This design was run with a modified .lib file in place of the original IHP SG13G2 PDK's. Gate delays, capacitances and power were changed (see the excerpt below), so these are not the results of the original IHP SG13G2. The PDK's .lef, .gds and wire RC files are unchanged.

$ cat src/rtl/md_issue_ctrl_pkg.sv
// Shared definitions for the multiply/divide issue controller:
// mode codes, FSM states and start-op classification helpers.
package md_issue_ctrl_pkg;

    localparam logic [3:0] MULDIVMode_NONE  = 4'd0;
    localparam logic [3:0] MULDIVMode_MULT  = 4'd1;
    localparam logic [3:0] MULDIVMode_MULTU = 4'd2;
    localparam logic [3:0] MULDIVMode_DIV   = 4'd3;
    localparam logic [3:0] MULDIVMode_DIVU  = 4'd4;
    localparam logic [3:0] MULDIVMode_MTHI  = 4'd5;
    localparam logic [3:0] MULDIVMode_MTLO  = 4'd6;
    localparam logic [3:0] MULDIVMode_MFHI  = 4'd7;
    localparam logic [3:0] MULDIVMode_MFLO  = 4'd8;

    typedef enum logic [1:0] {
        MD_IDLE     = 2'd0,
        MD_MUL_BUSY = 2'd1,
        MD_DIV_BUSY = 2'd2
    } md_state_e;

    function automatic logic is_mul_op(input logic [3:0] m);
        return (m == MULDIVMode_MULT) || (m == MULDIVMode_MULTU);
    endfunction

    function automatic logic is_div_op(input logic [3:0] m);
        return (m == MULDIVMode_DIV) || (m == MULDIVMode_DIVU);
    endfunction

    // Ops that hand work to the unit (mfhi/mflo only read results)
    function automatic logic is_md_start_op(input logic [3:0] m);
        return is_mul_op(m) || is_div_op(m) ||
               (m == MULDIVMode_MTHI) || (m == MULDIVMode_MTLO);
    endfunction

endpackage

$ cat src/rtl/md_busy_counter.sv
// Loadable down-counter shadowing the muldiv unit's busy window.
// Flags the final busy cycle so the FSM can return to idle.
module md_busy_counter #(
    parameter int CNT_W = 4
) (
    input  logic             clk,
    input  logic             reset,
    input  logic             load,
    input  logic [CNT_W-1:0] load_val,
    output logic [CNT_W-1:0] cnt,
    output logic             last
);

    // Load on issue, otherwise count down and hold at zero
    always_ff @(posedge clk) begin
        if (reset) begin
            cnt <= '0;
        end else if (load) begin
            cnt <= load_val;
        end else if (cnt != '0) begin
            cnt <= cnt - 1'b1;
        end
    end

    assign last = (cnt == CNT_W'(1));

endmodule

$ cat src/rtl/md_issue_ctrl.sv
// Issue controller for the muldiv start/busy handshake: issues
// start strobes, shadows the busy window and stalls HI/LO users in D.
module md_issue_ctrl
    import md_issue_ctrl_pkg::*;
#(
    parameter int MULT_CYCLES = 5,
    parameter int DIV_CYCLES  = 10,
    parameter int CNT_W       = 4
) (
    input  logic             clk,
    input  logic             reset,
    input  logic             e_valid,
    input  logic [3:0]       e_mode,
    input  logic             e_flush,
    input  logic             d_uses_md,
    output logic             md_start,
    output logic [3:0]       md_mode,
    output logic             md_busy,
    output logic             md_stall,
    output logic [CNT_W-1:0] cnt_dbg
);

    md_state_e        state_q;
    md_state_e        state_d;
    logic             e_start_op;
    logic             issue;
    logic             load;
    logic [CNT_W-1:0] load_val;
    logic             last;

    assign e_start_op = e_valid & ~e_flush & is_md_start_op(e_mode);
    assign issue      = e_start_op & (state_q == MD_IDLE);

    md_busy_counter #(
        .CNT_W(CNT_W)
    ) u_cnt (
        .clk     (clk),
        .reset   (reset),
        .load    (load),
        .load_val(load_val),
        .cnt     (cnt_dbg),
        .last    (last)
    );

    // State register
    always_ff @(posedge clk) begin
        if (reset) begin
            state_q <= MD_IDLE;
        end else begin
            state_q <= state_d;
        end
    end

    // Next state and counter load; busy states ignore start ops
    always_comb begin
        state_d  = state_q;
        load     = 1'b0;
        load_val = '0;
        unique case (state_q)
            MD_IDLE: begin
                if (issue && is_mul_op(e_mode)) begin
                    state_d  = MD_MUL_BUSY;
                    load     = 1'b1;
                    load_val = CNT_W'(MULT_CYCLES);
                end else if (issue && is_div_op(e_mode)) begin
                    state_d  = MD_DIV_BUSY;
                    load     = 1'b1;
                    load_val = CNT_W'(DIV_CYCLES);
                end
            end
            MD_MUL_BUSY, MD_DIV_BUSY: begin
                if (last) begin
                    state_d = MD_IDLE;
                end
            end
            default: state_d = MD_IDLE;
        endcase
    end

    // Handshake outputs and D-stage stall
    always_comb begin
        md_start = issue;
        md_mode  = issue ? e_mode : MULDIVMode_NONE;
        md_busy  = (state_q != MD_IDLE);
        md_stall = d_uses_md & ((state_q != MD_IDLE) | e_start_op);
    end

endmodule

$ cat config.mk
export PLATFORM = ihp-sg13g2
export DESIGN_NAME = md_issue_ctrl
export DESIGN_NICKNAME = d
export VERILOG_FILES = /design/src/rtl/md_issue_ctrl_pkg.sv /design/src/rtl/md_busy_counter.sv /design/src/rtl/md_issue_ctrl.sv
export SDC_FILE = /design/constraint.sdc
export NUM_CORES = 1
export LEC_CHECK = 0
export BUFFER_PORTS_ARGS = -buffer_cell sg13g2_buf_2
export CAP_MARGIN = 10
export CORE_AREA = 20 20 83 86
export CTS_BUF_LIST = sg13g2_buf_16
export DETAILED_ROUTE_END_ITERATION = 8
export DIE_AREA = 0 0 103 106
export LIB_FILES = /design/modified/sg13g2_stdcell_typ_1p20V_25C.lib
export MAX_ROUTING_LAYER = Metal4
export PLACE_DENSITY = 0.42
export RECOVER_POWER = 100
export SYNTH_ARGS = -nofsm -noshare
export SYNTH_HDL_FRONTEND = slang
export SYNTH_HIERARCHICAL = 1
export SYNTH_SLANG_ARGS = --single-unit
$ cat constraint.sdc
create_clock -name clk -period 2.8 [get_ports clk]
set_clock_uncertainty 0.05 [all_clocks]
set_input_delay 0.42 -clock clk [delete_from_list [all_inputs] [get_ports clk]]
set_output_delay 0.42 -clock clk [all_outputs]
set_load 0.02 [all_outputs]
$ cat ihp-sg13g2_excerpts/config.mk
# Excerpt of ihp-sg13g2/config.mk
# The design's config.mk overrides what is set with ?=.
export DONT_USE_CELLS += \
sg13g2_lgcp_1 \
sg13g2_sighold \
sg13g2_slgcp_1 \
sg13g2_dfrbp_2
export MIN_ROUTING_LAYER    ?= Metal2
export MAX_ROUTING_LAYER    ?= Metal5
$ cat ihp-sg13g2_excerpts/tech.lef
# Excerpt of ihp-sg13g2/lef/sg13g2_tech.lef
LAYER Metal1
  TYPE ROUTING ;
  DIRECTION HORIZONTAL ;
  PITCH 0.42 ;
  WIDTH 0.16 ;
END Metal1
LAYER Metal2
  TYPE ROUTING ;
  DIRECTION VERTICAL ;
  PITCH 0.48 ;
  WIDTH 0.20 ;
END Metal2
LAYER Metal3
  TYPE ROUTING ;
  DIRECTION HORIZONTAL ;
  PITCH 0.42 ;
  WIDTH 0.20 ;
END Metal3
LAYER Metal4
  TYPE ROUTING ;
  DIRECTION VERTICAL ;
  PITCH 0.48 ;
  WIDTH 0.20 ;
END Metal4
LAYER Metal5
  TYPE ROUTING ;
  DIRECTION HORIZONTAL ;
  PITCH 0.42 ;
  WIDTH 0.20 ;
END Metal5
# Excerpt of ihp-sg13g2/lef/sg13g2_stdcell.lef
SITE CoreSite
  CLASS CORE ;
  SIZE 0.48 BY 3.78 ;
END CoreSite
$ cat ihp-sg13g2_excerpts/setRC.tcl
# Excerpt of ihp-sg13g2/setRC.tcl
# Resistance in kohm and capacitance in pF, per um of wire. Final timing uses extracted values instead.
set_layer_rc -layer Metal2 -resistance 2.53519E-03 -capacitance 1.69121E-04
set_layer_rc -layer Metal3 -resistance 1.54329E-03 -capacitance 1.82832E-04
set_layer_rc -layer Metal4 -resistance 6.31424E-04 -capacitance 1.66454E-04
set_layer_rc -layer Metal5 -resistance 6.84051E-04 -capacitance 8.57431E-05
set_wire_rc -signal -resistance 2.07259E-03 -capacitance 1.73072E-04
set_wire_rc -clock -resistance 2.48603E-03 -capacitance 1.44812E-04
$ cat ihp-sg13g2_excerpts/modified/cells.lib
/* modified .lib: these are not the original PDK's values */
/* Excerpt of the modified library that the flow read. It holds, for a selection of cell families,
   the type with the most instances after synthesis (run 1). Some cells of the worst setup path
   after synthesis (run 1) are included. Delay tables are given for some arcs of that path, cut to
   the rows and columns near its slews and loads. The other tables are samples, cut to their first
   index points. Everything else is left out. */
/* /design/modified/sg13g2_stdcell_typ_1p20V_25C.lib (modified) */
library (sg13g2_stdcell_typ_1p20V_25C) {
  delay_model : table_lookup;
  capacitive_load_unit (1,pf);
  leakage_power_unit : "1pW";
  time_unit : "1ns";
  voltage_unit : "1V";
  nom_voltage : 1.2;
  power_lut_template (POWER_7x7ds1) {
    variable_1 : input_transition_time;
    variable_2 : total_output_net_capacitance;
  }
  lu_table_template (TIMING_DELAY_7x7ds1) {
    variable_1 : input_net_transition;
    variable_2 : total_output_net_capacitance;
  }
  power_lut_template (passive_POWER_7x1ds1) {
    variable_1 : input_transition_time;
  }
  cell (sg13g2_a21o_1) {
    area : 12.7008;
    cell_leakage_power : 153.547;
    pin (X) {
      direction : "output";
      function : "((A1*A2)+B1)";
      max_capacitance : 0.3;
      timing () {
        related_pin : "A1";
        timing_sense : positive_unate;
        timing_type : combinational;
        cell_rise (TIMING_DELAY_7x7ds1) {
          index_1 ("0.0186, 0.0966");
          index_2 ("0.001, 0.0234");
          values ( \
            "0.0734995, 0.137829", \
            "0.106145, 0.170588" \
          );
        }
      }
    }
    pin (A1) {
      direction : "input";
      capacitance : 0.00309804;
    }
    pin (A2) {
      direction : "input";
      capacitance : 0.00320037;
    }
    pin (B1) {
      direction : "input";
      capacitance : 0.00300006;
    }
  }
  cell (sg13g2_and2_1) {
    area : 9.072;
    cell_leakage_power : 101.831;
    pin (X) {
      direction : "output";
      function : "(A*B)";
      max_capacitance : 0.3;
      timing () {
        related_pin : "A";
        timing_sense : positive_unate;
        timing_type : combinational;
        cell_rise (TIMING_DELAY_7x7ds1) {
          index_1 ("0.0186, 0.0966");
          index_2 ("0.001, 0.0234");
          values ( \
            "0.0576788, 0.117521", \
            "0.0856839, 0.146373" \
          );
        }
      }
    }
    pin (A) {
      direction : "input";
      capacitance : 0.0020849;
    }
    pin (B) {
      direction : "input";
      capacitance : 0.00207962;
    }
  }
  cell (sg13g2_buf_4) {
    area : 14.5152;
    cell_leakage_power : 310.366;
    pin (X) {
      direction : "output";
      function : "A";
      max_capacitance : 1.2;
      timing () {
        related_pin : "A";
        timing_sense : positive_unate;
        timing_type : combinational;
        cell_fall (TIMING_DELAY_7x7ds1) {
          index_1 ("0.0186, 0.0966");
          index_2 ("0.001, 0.0936");
          values ( \
            "0.0593224, 0.120314", \
            "0.0948528, 0.156802" \
          );
        }
      }
    }
    pin (A) {
      direction : "input";
      capacitance : 0.00462769;
    }
  }
  cell (sg13g2_dfrbpq_1) {
    area : 48.9888;
    cell_leakage_power : 372.677;
    pin (Q) {
      direction : "output";
      function : "IQ";
      max_capacitance : 0.3;
      timing () {
        related_pin : "CLK";
        timing_sense : non_unate;
        timing_type : rising_edge;
        cell_rise (TIMING_DELAY_7x7ds1) {
          index_1 ("0.0186, 0.0966, 0.174");
          index_2 ("0.001, 0.0234");
          values ( \
            "0.115671, 0.163951", \
            "0.143473, 0.192179", \
            "0.162468, 0.211085" \
          );
        }
      }
    }
    pin (CLK) {
      direction : "input";
      capacitance : 0.00227114;
      internal_power () {
        rise_power (passive_POWER_7x1ds1) {
          index_1 ("0.0186, 0.0966, 0.174");
          values ( \
            "0.0133666, 0.0128992, 0.0129311" \
          );
        }
      }
    }
    pin (D) {
      direction : "input";
      capacitance : 0.00116409;
    }
    pin (RESET_B) {
      direction : "input";
      capacitance : 0.00417106;
    }
    ff (IQ,IQN) {
      clear : "RESET_B'";
      clocked_on : "CLK";
      next_state : "D";
    }
  }
  cell (sg13g2_inv_1) {
    area : 5.4432;
    cell_leakage_power : 62.3732;
    pin (Y) {
      direction : "output";
      function : "!(A)";
      max_capacitance : 0.3;
      timing () {
        related_pin : "A";
        timing_sense : negative_unate;
        timing_type : combinational;
        cell_rise (TIMING_DELAY_7x7ds1) {
          index_1 ("0.0186, 0.0966, 0.174");
          index_2 ("0.001, 0.0234");
          values ( \
            "0.0133671, 0.055183", \
            "0.0258917, 0.0827964", \
            "0.0321485, 0.10467" \
          );
        }
      }
    }
    pin (A) {
      direction : "input";
      capacitance : 0.0031542;
    }
  }
  cell (sg13g2_nand2_1) {
    area : 7.2576;
    cell_leakage_power : 62.5591;
    pin (Y) {
      direction : "output";
      function : "!(A*B)";
      max_capacitance : 0.3;
    }
    pin (A) {
      direction : "input";
      capacitance : 0.00291479;
    }
    pin (B) {
      direction : "input";
      capacitance : 0.0030079;
    }
  }
  cell (sg13g2_nand3_1) {
    area : 9.072;
    pin (Y) {
      direction : "output";
      function : "!(A*B*C)";
      max_capacitance : 0.3;
      timing () {
        related_pin : "C";
        timing_sense : negative_unate;
        timing_type : combinational;
        cell_fall (TIMING_DELAY_7x7ds1) {
          index_1 ("0.0186, 0.0966");
          index_2 ("0.001, 0.0234");
          values ( \
            "0.0560081, 0.188663", \
            "0.081235, 0.219288" \
          );
        }
      }
    }
    pin (A) {
      direction : "input";
      capacitance : 0.00290857;
    }
    pin (B) {
      direction : "input";
      capacitance : 0.00303958;
    }
    pin (C) {
      direction : "input";
      capacitance : 0.00300896;
    }
  }
  cell (sg13g2_nor2_1) {
    area : 7.2576;
    pin (Y) {
      direction : "output";
      function : "!(A+B)";
      max_capacitance : 0.3;
      timing () {
        related_pin : "A";
        timing_sense : negative_unate;
        timing_type : combinational;
        cell_rise (TIMING_DELAY_7x7ds1) {
          index_1 ("0.0186, 0.0966");
          index_2 ("0.001, 0.0234, 0.039");
          values ( \
            "0.0352362, 0.14525, 0.220665", \
            "0.0551129, 0.171394, 0.247062" \
          );
        }
      }
    }
    pin (A) {
      direction : "input";
      capacitance : 0.00383126;
    }
    pin (B) {
      direction : "input";
      capacitance : 0.00367802;
    }
  }
  cell (sg13g2_nor2_2) {
    area : 10.8864;
    pin (Y) {
      direction : "output";
      function : "!(A+B)";
      max_capacitance : 0.3;
      timing () {
        related_pin : "A";
        timing_sense : negative_unate;
        timing_type : combinational;
        cell_rise (TIMING_DELAY_7x7ds1) {
          index_1 ("0.0186, 0.0966, 0.174");
          index_2 ("0.001, 0.0234");
          values ( \
            "0.0330915, 0.0892105", \
            "0.0526916, 0.114994", \
            "0.0626559, 0.135013" \
          );
        }
      }
    }
    pin (A) {
      direction : "input";
      capacitance : 0.00731218;
    }
    pin (B) {
      direction : "input";
      capacitance : 0.00706144;
    }
  }
  cell (sg13g2_nor3_2) {
    area : 16.3296;
    cell_leakage_power : 239.566;
    pin (Y) {
      direction : "output";
      function : "!(A+B+C)";
      max_capacitance : 0.6;
      internal_power () {
        related_pin : "C";
        rise_power (POWER_7x7ds1) {
          index_1 ("0.0186, 0.0966, 0.174");
          index_2 ("0.001, 0.0468, 0.078");
          values ( \
            "0.00491698, 0.0055755, 0.00555634", \
            "0.00476669, 0.00519408, 0.00523146", \
            "0.00499514, 0.00503758, 0.00534143" \
          );
        }
      }
    }
    pin (A) {
      direction : "input";
      capacitance : 0.00725721;
    }
    pin (B) {
      direction : "input";
      capacitance : 0.00724727;
    }
    pin (C) {
      direction : "input";
      capacitance : 0.00702053;
    }
  }
  cell (sg13g2_o21ai_1) {
    area : 9.072;
    cell_leakage_power : 75.984;
    pin (Y) {
      direction : "output";
      function : "!((A1+A2)*B1)";
      max_capacitance : 0.3;
      timing () {
        related_pin : "A1";
        timing_sense : negative_unate;
        timing_type : combinational;
        cell_rise (TIMING_DELAY_7x7ds1) {
          index_1 ("0.0186, 0.0966, 0.174");
          index_2 ("0.001, 0.0234");
          values ( \
            "0.0414417, 0.138649", \
            "0.0591159, 0.15874", \
            "0.0706081, 0.175934" \
          );
        }
      }
      internal_power () {
        related_pin : "B1";
        rise_power (POWER_7x7ds1) {
          index_1 ("0.0186, 0.0966, 0.174");
          index_2 ("0.001, 0.0234");
          values ( \
            "0.00177792, 0.00231708", \
            "0.00161691, 0.00206929", \
            "0.00177258, 0.00191743" \
          );
        }
      }
    }
    pin (A1) {
      direction : "input";
      capacitance : 0.00424815;
    }
    pin (A2) {
      direction : "input";
      capacitance : 0.00420916;
    }
    pin (B1) {
      direction : "input";
      capacitance : 0.00404413;
    }
  }
  cell (sg13g2_or3_1) {
    area : 12.7008;
    cell_leakage_power : 85.3461;
    pin (X) {
      direction : "output";
      function : "(A+B+C)";
      max_capacitance : 0.3;
      timing () {
        related_pin : "A";
        timing_sense : positive_unate;
        timing_type : combinational;
        cell_rise (TIMING_DELAY_7x7ds1) {
          index_1 ("0.0186, 0.0966, 0.174");
          index_2 ("0.001, 0.0234, 0.039");
          values ( \
            "0.0464806, 0.0951818, 0.126653", \
            "0.0759182, 0.124903, 0.156346", \
            "0.0959321, 0.145704, 0.177119" \
          );
        }
      }
    }
    pin (A) {
      direction : "input";
      capacitance : 0.00217915;
    }
    pin (B) {
      direction : "input";
      capacitance : 0.00212321;
    }
    pin (C) {
      direction : "input";
      capacitance : 0.00201859;
    }
  }
  cell (sg13g2_tiehi) {
    area : 7.2576;
    cell_leakage_power : 64.4534;
    pin (L_HI) {
      direction : "output";
      function : "1";
    }
  }
  cell (sg13g2_xnor2_1) {
    area : 14.5152;
    cell_leakage_power : 120.756;
    pin (Y) {
      direction : "output";
      function : "!(A^B)";
      max_capacitance : 0.3;
      timing () {
        related_pin : "A";
        timing_sense : non_unate;
        timing_type : combinational;
        cell_rise (TIMING_DELAY_7x7ds1) {
          index_1 ("0.0186, 0.0966");
          index_2 ("0.001, 0.0234");
          values ( \
            "0.0467806, 0.160317", \
            "0.0704665, 0.187981" \
          );
        }
      }
    }
    pin (A) {
      direction : "input";
      capacitance : 0.00511583;
    }
    pin (B) {
      direction : "input";
      capacitance : 0.00463036;
    }
  }
}
# results with the modified .lib
# == Cells and area after synthesis (run 1), for the excerpt's cell types ==
# synth_cell_usage
cell,n,area_um2
nor3_2,7,114.3
nor2_1,7,50.8
inv_1,7,38.1
dfrbpq_1,6,293.9
o21ai_1,5,45.4
nand2_1,3,21.8
a21o_1,2,25.4
or3_1,2,25.4
nor2_2,2,21.8
and2_1,2,18.1
nand3_1,2,18.1
tiehi,2,14.5
buf_4,1,14.5
xnor2_1,1,14.5
types not in the excerpt (10),14,152.3
total,63,869.0

# == Cell delays on the worst setup path before layout (run 1) ==
# Ideal clock, no wire load.
# synth_path_start
path_type,input to output
port_arrival_ns,0.4200
# synth_path_arcs
cell,pins,edge_in_out,input_transition_ns,output_load_pF,arc_delay_ns,out_arrival_ns
nor2_2,A -> Y,fall -> rise,0.0000,0.0094,0.0490,0.4690
nand3_1,C -> Y,rise -> fall,0.0457,0.0044,0.0854,0.5543
buf_4,A -> X,fall -> fall,0.0629,0.0482,0.1109,0.6652
nor2_1,A -> Y,fall -> rise,0.0491,0.0200,0.1384,0.8036
# synth_capture
arrival_ns,0.8036
required_ns,2.3300
setup_slack_ns,1.5264

# results with the modified .lib
==> run metrics, run 1 <==
CP max stage cell nor3_1; Relative slew margins 0.824; DRC 0; n_diodes 0; Synth area leader dfrbpq_1; max_cap viols 0; Initial Util 0.230; family with the most delay on the worst path simple AND/OR/NAND/NOR gates; Post-CTS Setup Bufs 0; DP HPWL 1.54 mm; first-pass detailed-route iteration total 3; setup TNS 0 ns; IO Pins 20; DR vias 442; Netlist cell types 24; Hold Crit Class reg2reg; Final period util 0.618; CP peak stage delay 0.43 ns; #FFs+latches synth 6; core footprint 3770 um^2; Hold Crit Depth 2; PostCTS Resize Cnt 0; worst vdd ir 0.00142 V; total gr overflow 0; die area 10900 um^2; reg2reg path depth 6; Wirelength per Cell between 20 and 25 um; GRT Metal3 Usage 0.0336; kind of critical path in2reg; hold_buf cts 0; register area share after synthesis 0.338; n_taps 0; clock sink count 6; worst-skew pair later-pin latency ~0.11 ns; first-pass GRT wire length 2.90 mm; area grow syn2layout 30.7%; Setup crit end kind register; Synth top area share 0.338; Slew Limit Fails 0; Top cell by count, worst path nor2_1; final hold vios 0; remaining antenna violation count 0; die height 106 um; Min Clock Period, post-route 1.73 ns; GRT Resource Usage Total 0.0344; Mapped Cells 63; clock tree root driver cell buf_16; sum of buffers and inverters on the critical path 1; Num CTS Buffers 3; fraction of final layout cells sized beyond drive strength 1 0.198; vias per std cell 5.14; outcome finished, final reports clean; Max H-tree Level 1; pin count of the biggest net entering global routing 9; Worst setup SP type input pin; Power per Cell Area about 430 nW/um^2; grt Metal4 use 0; drt initial violations 5; Synth Cell Area 869 um^2; global placement routability congestion 0.568; port bufs 18; GR Util Metal2 0.0699; max-fanout violation count 0; fmax 578 MHz; Die W 103 um; most used routing layer Metal2; Placed Cells between 80 and 90; RSZ-0062 raised after global routing false; Worst Path Max Fanout 8; Synth area leaders dfrbpq_1, nor3_2, nor2_1; # rows 16; Final nets 97; initial antenna violation count 0; slew at the pin closest to its max-slew limit 0.442 ns; critical path data arrival time 1.70 ns; synthesized area per cell roughly 14 um^2; Critical Path Stages 7; Lkg Pwr 181 nW; Filler Cells Inserted ~280; CTS tree built; Total Wirelength 1.76 mm; Worst-path clk slew 0.02 ns; synth warn 4; hold_ws 0.180 ns; fin cells 86; clock buffer depth 2; worst path cell trace buf_1, nor2_1, nand3_1, nor3_1, nor2_1, a21o_1, a21oi_1; vias in the first global route 484; critical path required time 2.77 ns; Setup Viol. Count Final 0
## per-stage QoR
| step | util | setup WS, ns | area [um^2] | total power, mW |
|---|---|---|---|---|
| after floorplan | - | 1.53 | 898 | 0.278 |
| after global placement | 0.275 | 1.13 | 1040 | 0.316 |
| after detailed placement | 0.275 | 1.12 | 1040 | 0.316 |
| after CTS | 0.312 | 1.12 | 1180 | 0.504 |
| after global routing | 0.301 | 0.909 | 1140 | 0.516 |
| final | 0.301 | 1.07 | 1140 | 0.489 |
## placed cells by master, fill, tap and decap left out
master    synthesis  routed
nor3_1            0       1
or3_1             2       2
a21o_2            1       1
o21ai_1           5       5
tiehi             2       6
nand4_1           2       2
or4_1             1       1
nand2_1           3       3
xnor2_1           1       1
and2_1            2       2
tielo             1       1
nor3_2            7       6
inv_1             7       7
nor2b_1           3       3
buf_2             0       7
a22oi_1           2       2
dfrbpq_1          6       6
nor2_1            7       9
xor2_1            1       1
buf_16            0       3
nand3_1           2       2
a21oi_1           1       2
buf_1             1      11
a21o_1            2       2
## routing by layer
metal	routed length, um	share of wire	vias to the layer above
Metal5	0	0	-
Metal4	0	0	0
Metal3	610	0.35	0
Metal2	1150	0.65	185
Metal1	-	-	257
## synth_stat cells
cell	count
a21o_2	1
dfrbpq_1	6
nand2_1	3
a21o_1	2
tiehi	2
nand3_1	2
nor3_2	7
a21oi_1	1
nor2_1	7
xor2_1	1
buf_4	1
a21oi_2	1
nand4_1	2
a22oi_1	2
inv_1	7
nor2b_1	3
xnor2_1	1
and2_1	2
or3_1	2
o21ai_1	5
buf_1	1
or4_1	1
tielo	1
nor2_2	2
## cell type report
type,instances,area (um^2),share of cell area
Clock buffer,3,136,0.120
Inverter,7,38.1,0.0335
Multi-Input combinational cell,45,474,0.417
Sequential cell,6,294,0.259
Tie cell,7,50.8,0.0447
Timing Repair Buffer,18,143,0.126
## sequential cells by signal, indices dropped and copies added (netlist names)
| name | cells |
|---|---|
| state_q | 2 |
| u_cnt/cnt | 4 |
## tightest hold or removal path: stages (launching register included)
cell	delay [ns]
dfrbpq_1	0.13
nand4_1	0.05
o21ai_1	0.03
## where the power goes
group          internal, mW  total, mW  switching (mW)
logic                0.0456      0.105          0.0599
clock network         0.149      0.186          0.0370
registers             0.179      0.198          0.0186
total                 0.374      0.489           0.115
## path summary, 6_finish.rpt
path | from | end | slack [ns]
worst min-delay path | state_q[1] | state_q[1] | 0.18
worst max register to register | state_q[1] | u_cnt/cnt[2] | 1.28
worst min register to register | state_q[1] | state_q[1] | 0.18
worst max-delay path | e_mode[3] | u_cnt/cnt[2] | 1.07
## cells by family after synthesis
group / Yosys count / share of synthesized area
other cells: 3 / 0.0251
compound gates: 12 / 0.150
flops: 6 / 0.338
simple gates: 31 / 0.384
xor+xnor: 2 / 0.0334
buf+inv: 9 / 0.0689
Power figures use the tool's default switching activity.
==> inputs of run 2 (changes only) <==
==> constraint.sdc (replaced) <==
create_clock -name clk -period 1.61 [get_ports clk]
set_clock_uncertainty 0.05 [all_clocks]
set_input_delay 0.2415 -clock clk [delete_from_list [all_inputs] [get_ports clk]]
set_output_delay 0.2415 -clock clk [all_outputs]
set_load 0.02 [all_outputs]
# results with the modified .lib
==> run 2 against run 1 <==
Core utilization rose by 0.34 points. Die area unchanged. Total power is 74% higher.
==> run metrics, run 2 (synthesis results as in run 1) <==
Power per Cell Area 743 nW/um^2 (was 431 nW/um^2); post-layout util 0.304 (was 0.301); Wirelength per Cell 19.9 um (was 20.5 um); core footprint 3770 um^2 (unchanged); n_taps 0 (unchanged); max_cap viols 0 (unchanged); fmax 842 MHz; commonest non-fill, non-tap cells in the layout buf_1, buf_2, nor2_1 (was buf_1, nor2_1, inv_1, buf_2); Setup crit end kind primary output (was register); Final period util 0.737; die height 106 um (unchanged); Worst-path clk slew 0.02 ns (about the same); Max H-tree Level 1 (unchanged); Lkg Pwr 179 nW (was 181 nW); fin cells 87 (was 86); worst path cell trace buf_2, nor2_2, nand3_1, buf_1, nor3_2, buf_1 (was buf_1, nor2_1, nand3_1, nor3_1, nor2_1, a21o_1, a21oi_1); Slew Limit Fails 0 (unchanged); Num CTS Buffers 3 (unchanged); most common cell after layout, fill and taps aside buf_1 (unchanged); setup TNS 0 ns (unchanged); # rows 16 (unchanged); Largest regs u_cnt/cnt (4), state_q (2) (unchanged); Worst Setup Slack, final 0.423 ns (was 1.07 ns); Min Clock Period, post-route 1.19 ns; max reg flops 4 (unchanged); CTS tree built (unchanged); DP HPWL 1.50 mm (was 1.54 mm); Die W 103 um (unchanged); port bufs 18 (unchanged); Final Power 853 uW (was 489 uW); Total Wirelength 1.74 mm (was 1.76 mm); Final nets 98 (was 97); Initial Util 0.230 (unchanged); DR vias 436 (was 442); remaining antenna violation count 0 (unchanged); Worst setup SP type input pin (unchanged); area of the multi-input gates 475 um^2 (was 474 um^2); register area 294 um^2 (unchanged); die area 10900 um^2 (unchanged); DRC 0 (unchanged); vias per std cell 5.01 (was 5.14); CP max stage cell buf_1 (was nor3_1); vias in the first global route 463 (was 484); fraction of final layout cells sized beyond drive strength 1 0.230 (was 0.198); Placed Cells 84 (was 83); family with the most delay on the worst path buffers and inverters (was simple AND/OR/NAND/NOR gates); Hold Crit Class reg2reg (unchanged); max-fanout violation count 0 (unchanged); Top cell by count, worst path buf_1 (was nor2_1); PostCTS Resize Cnt 0 (unchanged); Relative slew margins 0.841 (was 0.824); total gr overflow 0 (unchanged); first-pass GRT wire length 2.79 mm (was 2.90 mm); GRT Resource Usage Total 0.0336 (was 0.0344); initial antenna violation count 0 (unchanged); critical path data arrival time 0.90 ns (was 1.70 ns); first-pass detailed-route iteration total 4 (was 3); CP peak stage delay 0.19 ns (was 0.43 ns); IO Pins 20 (unchanged); clock buffer depth 2 (unchanged); clock tree root driver cell buf_16 (unchanged); clock sink count 6 (unchanged); n_diodes 0 (unchanged); area grow syn2layout 32.2% (was 30.7%); global placement routability congestion 0.568 (about the same); hold_buf cts 0 (unchanged); design area 1150 um^2 (was 1140 um^2); slew at the pin closest to its max-slew limit 0.399 ns (was 0.442 ns); hold_ws 0.181 ns (was 0.180 ns); kind of critical path in2out (was in2reg); drt initial violations 19 (was 5); worst-skew pair later-pin latency 0.11 ns (about the same); Setup Viol. Count Final 0 (unchanged); worst vdd ir 0.00239 V (was 0.00142 V); Post-CTS Setup Bufs 0 (unchanged); critical path required time 1.32 ns (was 2.77 ns); Post-Place Cell Area 1050 um^2 (was 1040 um^2); pin count of the biggest net entering global routing 9 (unchanged); post-place setup slack 0.406 ns (was 1.12 ns); final hold vios 0 (unchanged); RSZ-0062 raised after global routing false (unchanged); Reg with most FFs u_cnt/cnt (unchanged); Worst Path Max Fanout 7 (was 8); sum of buffers and inverters on the critical path 3 (was 1); Filler Cells Inserted 279 (was 281); outcome finished, final reports clean (unchanged)
[run 2: cell count changes in the layout (fill, tap and decap cells not counted), sizes merged]
cell / previous run / this run
buf: 21 / 22
[run 2: worst paths after layout]
check	slack, ns	to	start	cells after the start
max reg2reg	0.46	u_cnt/cnt[0]	state_q[1]	6
min	0.18	state_q[1]	state_q[1]	2
max	0.42	md_mode[2]	e_mode[3]	6
min reg2reg	0.18	state_q[1]	state_q[1]	2
[run 2: area by class of cell]
| cell class | count | share of cell area |
|---|---|---|
| Timing Repair Buffer | 19 | 0.134 |
| Sequential cell | 6 | 0.256 |
| Clock buffer | 3 | 0.118 |
| Inverter | 7 | 0.0332 |
| Multi-Input combinational cell | 45 | 0.414 |
| Tie cell | 7 | 0.0442 |
[run 2: power by group]
part | total (mW) | internal (mW) | switching, mW
registers | 0.341 | 0.311 | 0.0298
logic | 0.188 | 0.0784 | 0.109
clock network | 0.324 | 0.259 | 0.0645
[run 2: routing by layer]
metal | vias to the layer above | track usage | routed length [um]
Metal1 | 259 | - | -
Metal5 | - | - | 0
Metal2 | 173 | 0.0690 | 1130
Metal4 | 0 | 0 | 11
Metal3 | 4 | 0.0323 | 597
[run 2: worst reg2reg max path: stages, from the launching register on]
cell,delay (ns)
dfrbpq_1,0.13
nor2_1,0.09
nand3_1,0.13
nor3_1,0.35
nor2_1,0.10
a21o_1,0.16
nor2_1,0.06
==> inputs of run 3 (changes only) <==
--- a/config.mk
+++ b/config.mk
@@ -5,6 +5,7 @@
 export SDC_FILE = /design/constraint.sdc
 export NUM_CORES = 1
 export LEC_CHECK = 0
+export ABC_AREA = 1
 export BUFFER_PORTS_ARGS = -buffer_cell sg13g2_buf_2
 export CAP_MARGIN = 10
 export CORE_AREA = 20 20 83 86
==> constraint.sdc (replaced) <==
create_clock -name clk -period 1.2 [get_ports clk]
set_clock_uncertainty 0.05 [all_clocks]
set_input_delay 0.18 -clock clk [delete_from_list [all_inputs] [get_ports clk]]
set_output_delay 0.18 -clock clk [all_outputs]
set_load 0.02 [all_outputs]
# results with the modified .lib
==> run 3 against run 2 <==
Critical path depth up 1. Clock power up 36%. Synthesized area down 0.63%. Global-route usage up 0.054 points. Wire length down 0.52%. Die area unchanged. Flip-flop and latch count unchanged. Clock-buffer cell count unchanged. Synthesized cell count up 17%.
==> run metrics, run 3 <==
Synth top area share 0.340 (was 0.338); Max H-tree Level 1 (unchanged); Slew Limit Fails 0 (unchanged); Mapped Cells 74 (was 63); slew at the pin closest to its max-slew limit 0.140 ns (was 0.399 ns); reg2reg end u_cnt/cnt[1] (was u_cnt/cnt[0]); pin count of the biggest net entering global routing 6 (was 9); max_cap viols 0 (unchanged); core footprint 3770 um^2 (unchanged); Setup Viol. Count Final 0 (unchanged); Hold Crit Class in2reg (was reg2reg); Power per Cell Area 1120 nW/um^2 (was 743 nW/um^2); PostCTS Resize Cnt 0 (unchanged); Setup crit end kind primary output (unchanged); flop2flop setup slack 0.32 ns (was 0.46 ns); remaining antenna violation count 0 (unchanged); clock tree root driver cell buf_16 (unchanged); vias per std cell 4.57 (was 5.01); hold_buf cts 0 (unchanged); Initial Util 0.229 (was 0.230); worst-skew pair later-pin latency 0.11 ns (about the same); ys flop type dfrbpq_1 (unchanged); initial antenna violation count 0 (unchanged); #FFs+latches synth 6 (unchanged); Die W 103 um (unchanged); DR vias 448 (was 436); Synth area leader dfrbpq_1 (unchanged); sw frac 0.273 (was 0.239); post-place setup slack 0.219 ns (was 0.406 ns); Post-CTS Setup Bufs 0 (unchanged); final hold vios 0 (unchanged); Num CTS Buffers 3 (unchanged); Final period util 0.837; synthesized area per cell 11.7 um^2 (was 13.8 um^2); Final nets 109 (was 98); synth warn 4 (unchanged); # rows 16 (unchanged); Worst Path Max Fanout 4 (was 7); Worst setup SP type input pin (unchanged); max-fanout violation count 0 (unchanged); R2R Path Start state_q[0] (was state_q[1]); most numerous cell in the Yosys netlist inv_1; Wirelength per Cell 17.6 um (was 19.9 um); Relative slew margins 0.944 (was 0.841); first-pass detailed-route iteration total 2 (was 4); reg2reg path depth 7 (was 6); drt initial violations 6 (was 19); Setup crit end md_mode[2] (unchanged); max reg flops 4 (unchanged); n_taps 0 (unchanged); Worst-path clk slew 0.02 ns (about the same); GRT Resource Usage Total 0.0341 (was 0.0336); setup TNS 0 ns (unchanged); clock buffer depth 2 (unchanged); Clock power frac 0.338 (was 0.380); Synth Cell Area 864 um^2 (was 869 um^2); die height 106 um (unchanged); RSZ-0062 raised after global routing false (unchanged); worst setup path start e_mode[0] (was e_mode[3]); port bufs 18 (unchanged); area grow syn2layout 34.2% (was 32.2%); outcome finished, final reports clean (unchanged); Largest regs u_cnt/cnt (4), state_q (2) (unchanged); Lkg Pwr 183 nW (was 179 nW); Min Clock Period, post-route 1.00 ns; sequential power share 0.383 (was 0.400); Worst Setup Slack, final 0.196 ns (was 0.423 ns); Netlist cell types 21 (was 24); register area share after synthesis 0.340 (was 0.338); first-pass GRT wire length 2.74 mm (was 2.79 mm); clock sink count 6 (unchanged); fmax 996 MHz; most common cell after layout, fill and taps aside inv_1 (was buf_1); n_diodes 0 (unchanged); critical path required time 0.97 ns (was 1.32 ns); critical path data arrival time 0.77 ns (was 0.90 ns); Final Power 1.30 mW (was 853 uW); CTS tree built (unchanged); IO Pins 20 (unchanged); DP HPWL 1.53 mm (was 1.50 mm); Synth area leaders dfrbpq_1, inv_1, o21ai_1 (was dfrbpq_1, nor3_2, nor2_1); net switching power 355 uW (was 204 uW); Reg with most FFs u_cnt/cnt (unchanged); combinational power share 0.279 (was 0.220); global placement routability congestion 0.578 (was 0.568); vias in the first global route 468 (was 463); total gr overflow 0 (unchanged); DRC 0 (unchanged); kind of critical path in2out (unchanged); fraction of final layout cells sized beyond drive strength 1 0.153 (was 0.230); Post-synth top cells inv_1, nor2_1, o21ai_1 (was inv_1, nor2_1, nor3_2); Total Wirelength 1.73 mm (was 1.74 mm); cell internal pwr 947 uW (was 649 uW); commonest non-fill, non-tap cells in the layout inv_1, buf_1, nor2_1, buf_2, o21ai_1 (was buf_1, buf_2, nor2_1); worst vdd ir 0.00608 V (was 0.00239 V); die area 10900 um^2 (unchanged)
## run 3: cell types whose count changed after synthesis, moves of 4 or more
cell / previous run / this run
nor3_2: 7 / 0
a21oi_1: 1 / 5
inv_1: 7 / 18
nor3_1: 0 / 4
## run 3: how the worst min path moves through the flow
stage	startpoint	end	slack, ns	cells after the start
floorplan	reset	state_q[0]	0.17	1
global placement	state_q[1]	state_q[1]	0.21	2
detailed placement	state_q[0]	state_q[0]	0.20	2
CTS	reset	state_q[0]	0.13	2
global route	reset	state_q[0]	0.14	2
finish	reset	state_q[0]	0.13	2
## run 3: layout make-up
| cell class | instances | area [um^2] |
|---|---|---|
| Fill cell | 260 | 2610 |
| Inverter | 20 | 112 |
| Multi-Input combinational cell | 44 | 421 |
| Timing Repair Buffer | 18 | 145 |
| Clock buffer | 3 | 136 |
| Sequential cell | 6 | 294 |
| Tie cell | 7 | 50.8 |
## run 3: power groups by stage
| stage | Clock [mW] | Combinational, mW | Sequential, mW |
|---|---|---|---|
| floorplan | 0 | 0.242 | 0.530 |
| global placement | 0 | 0.388 | 0.503 |
| detailed placement | 0 | 0.380 | 0.503 |
| CTS | 0.446 | 0.383 | 0.501 |
| global route | 0.457 | 0.404 | 0.507 |
| finish | 0.440 | 0.363 | 0.499 |
## run 3: cell families after synthesis
family / after synthesis / synth area share
mux: 2 / 0.0420
xor+xnor: 4 / 0.0672
other cells: 3 / 0.0252
flops: 6 / 0.340
compound gates: 12 / 0.126
simple gates: 26 / 0.261
buf+inv: 21 / 0.139
## run 3: metal layers
metal,vias up,part of all wire,global-route usage,wire (um)
Metal3,4,0.33,0.0300,567
Metal1,268,-,-,-
Metal2,176,0.66,0.0740,1140
Metal5,-,0,-,0
Metal4,0,0.0081,0,14
## run 3: critical path, cell delays in order
cell and delay (ns):
buf_2 0.08, xor2_1 0.10, o21ai_1 0.06, nor2b_1 0.12, inv_2 0.05, nor2b_1 0.05
buf_1 0.13
## run 3: metrics by stage
stage / instance area (um^2) / std cells / utilization / hold WS, ns
finish: 1160 / 98 / 0.307 / 0.130
CTS: 1180 / 98 / 0.314 / 0.130
detailed placement: 1050 / 95 / 0.278 / 0.204
floorplan: 893 / 78 / - / 0.171
global route: 1160 / 98 / 0.307 / 0.137
global placement: 1050 / 95 / 0.278 / 0.205
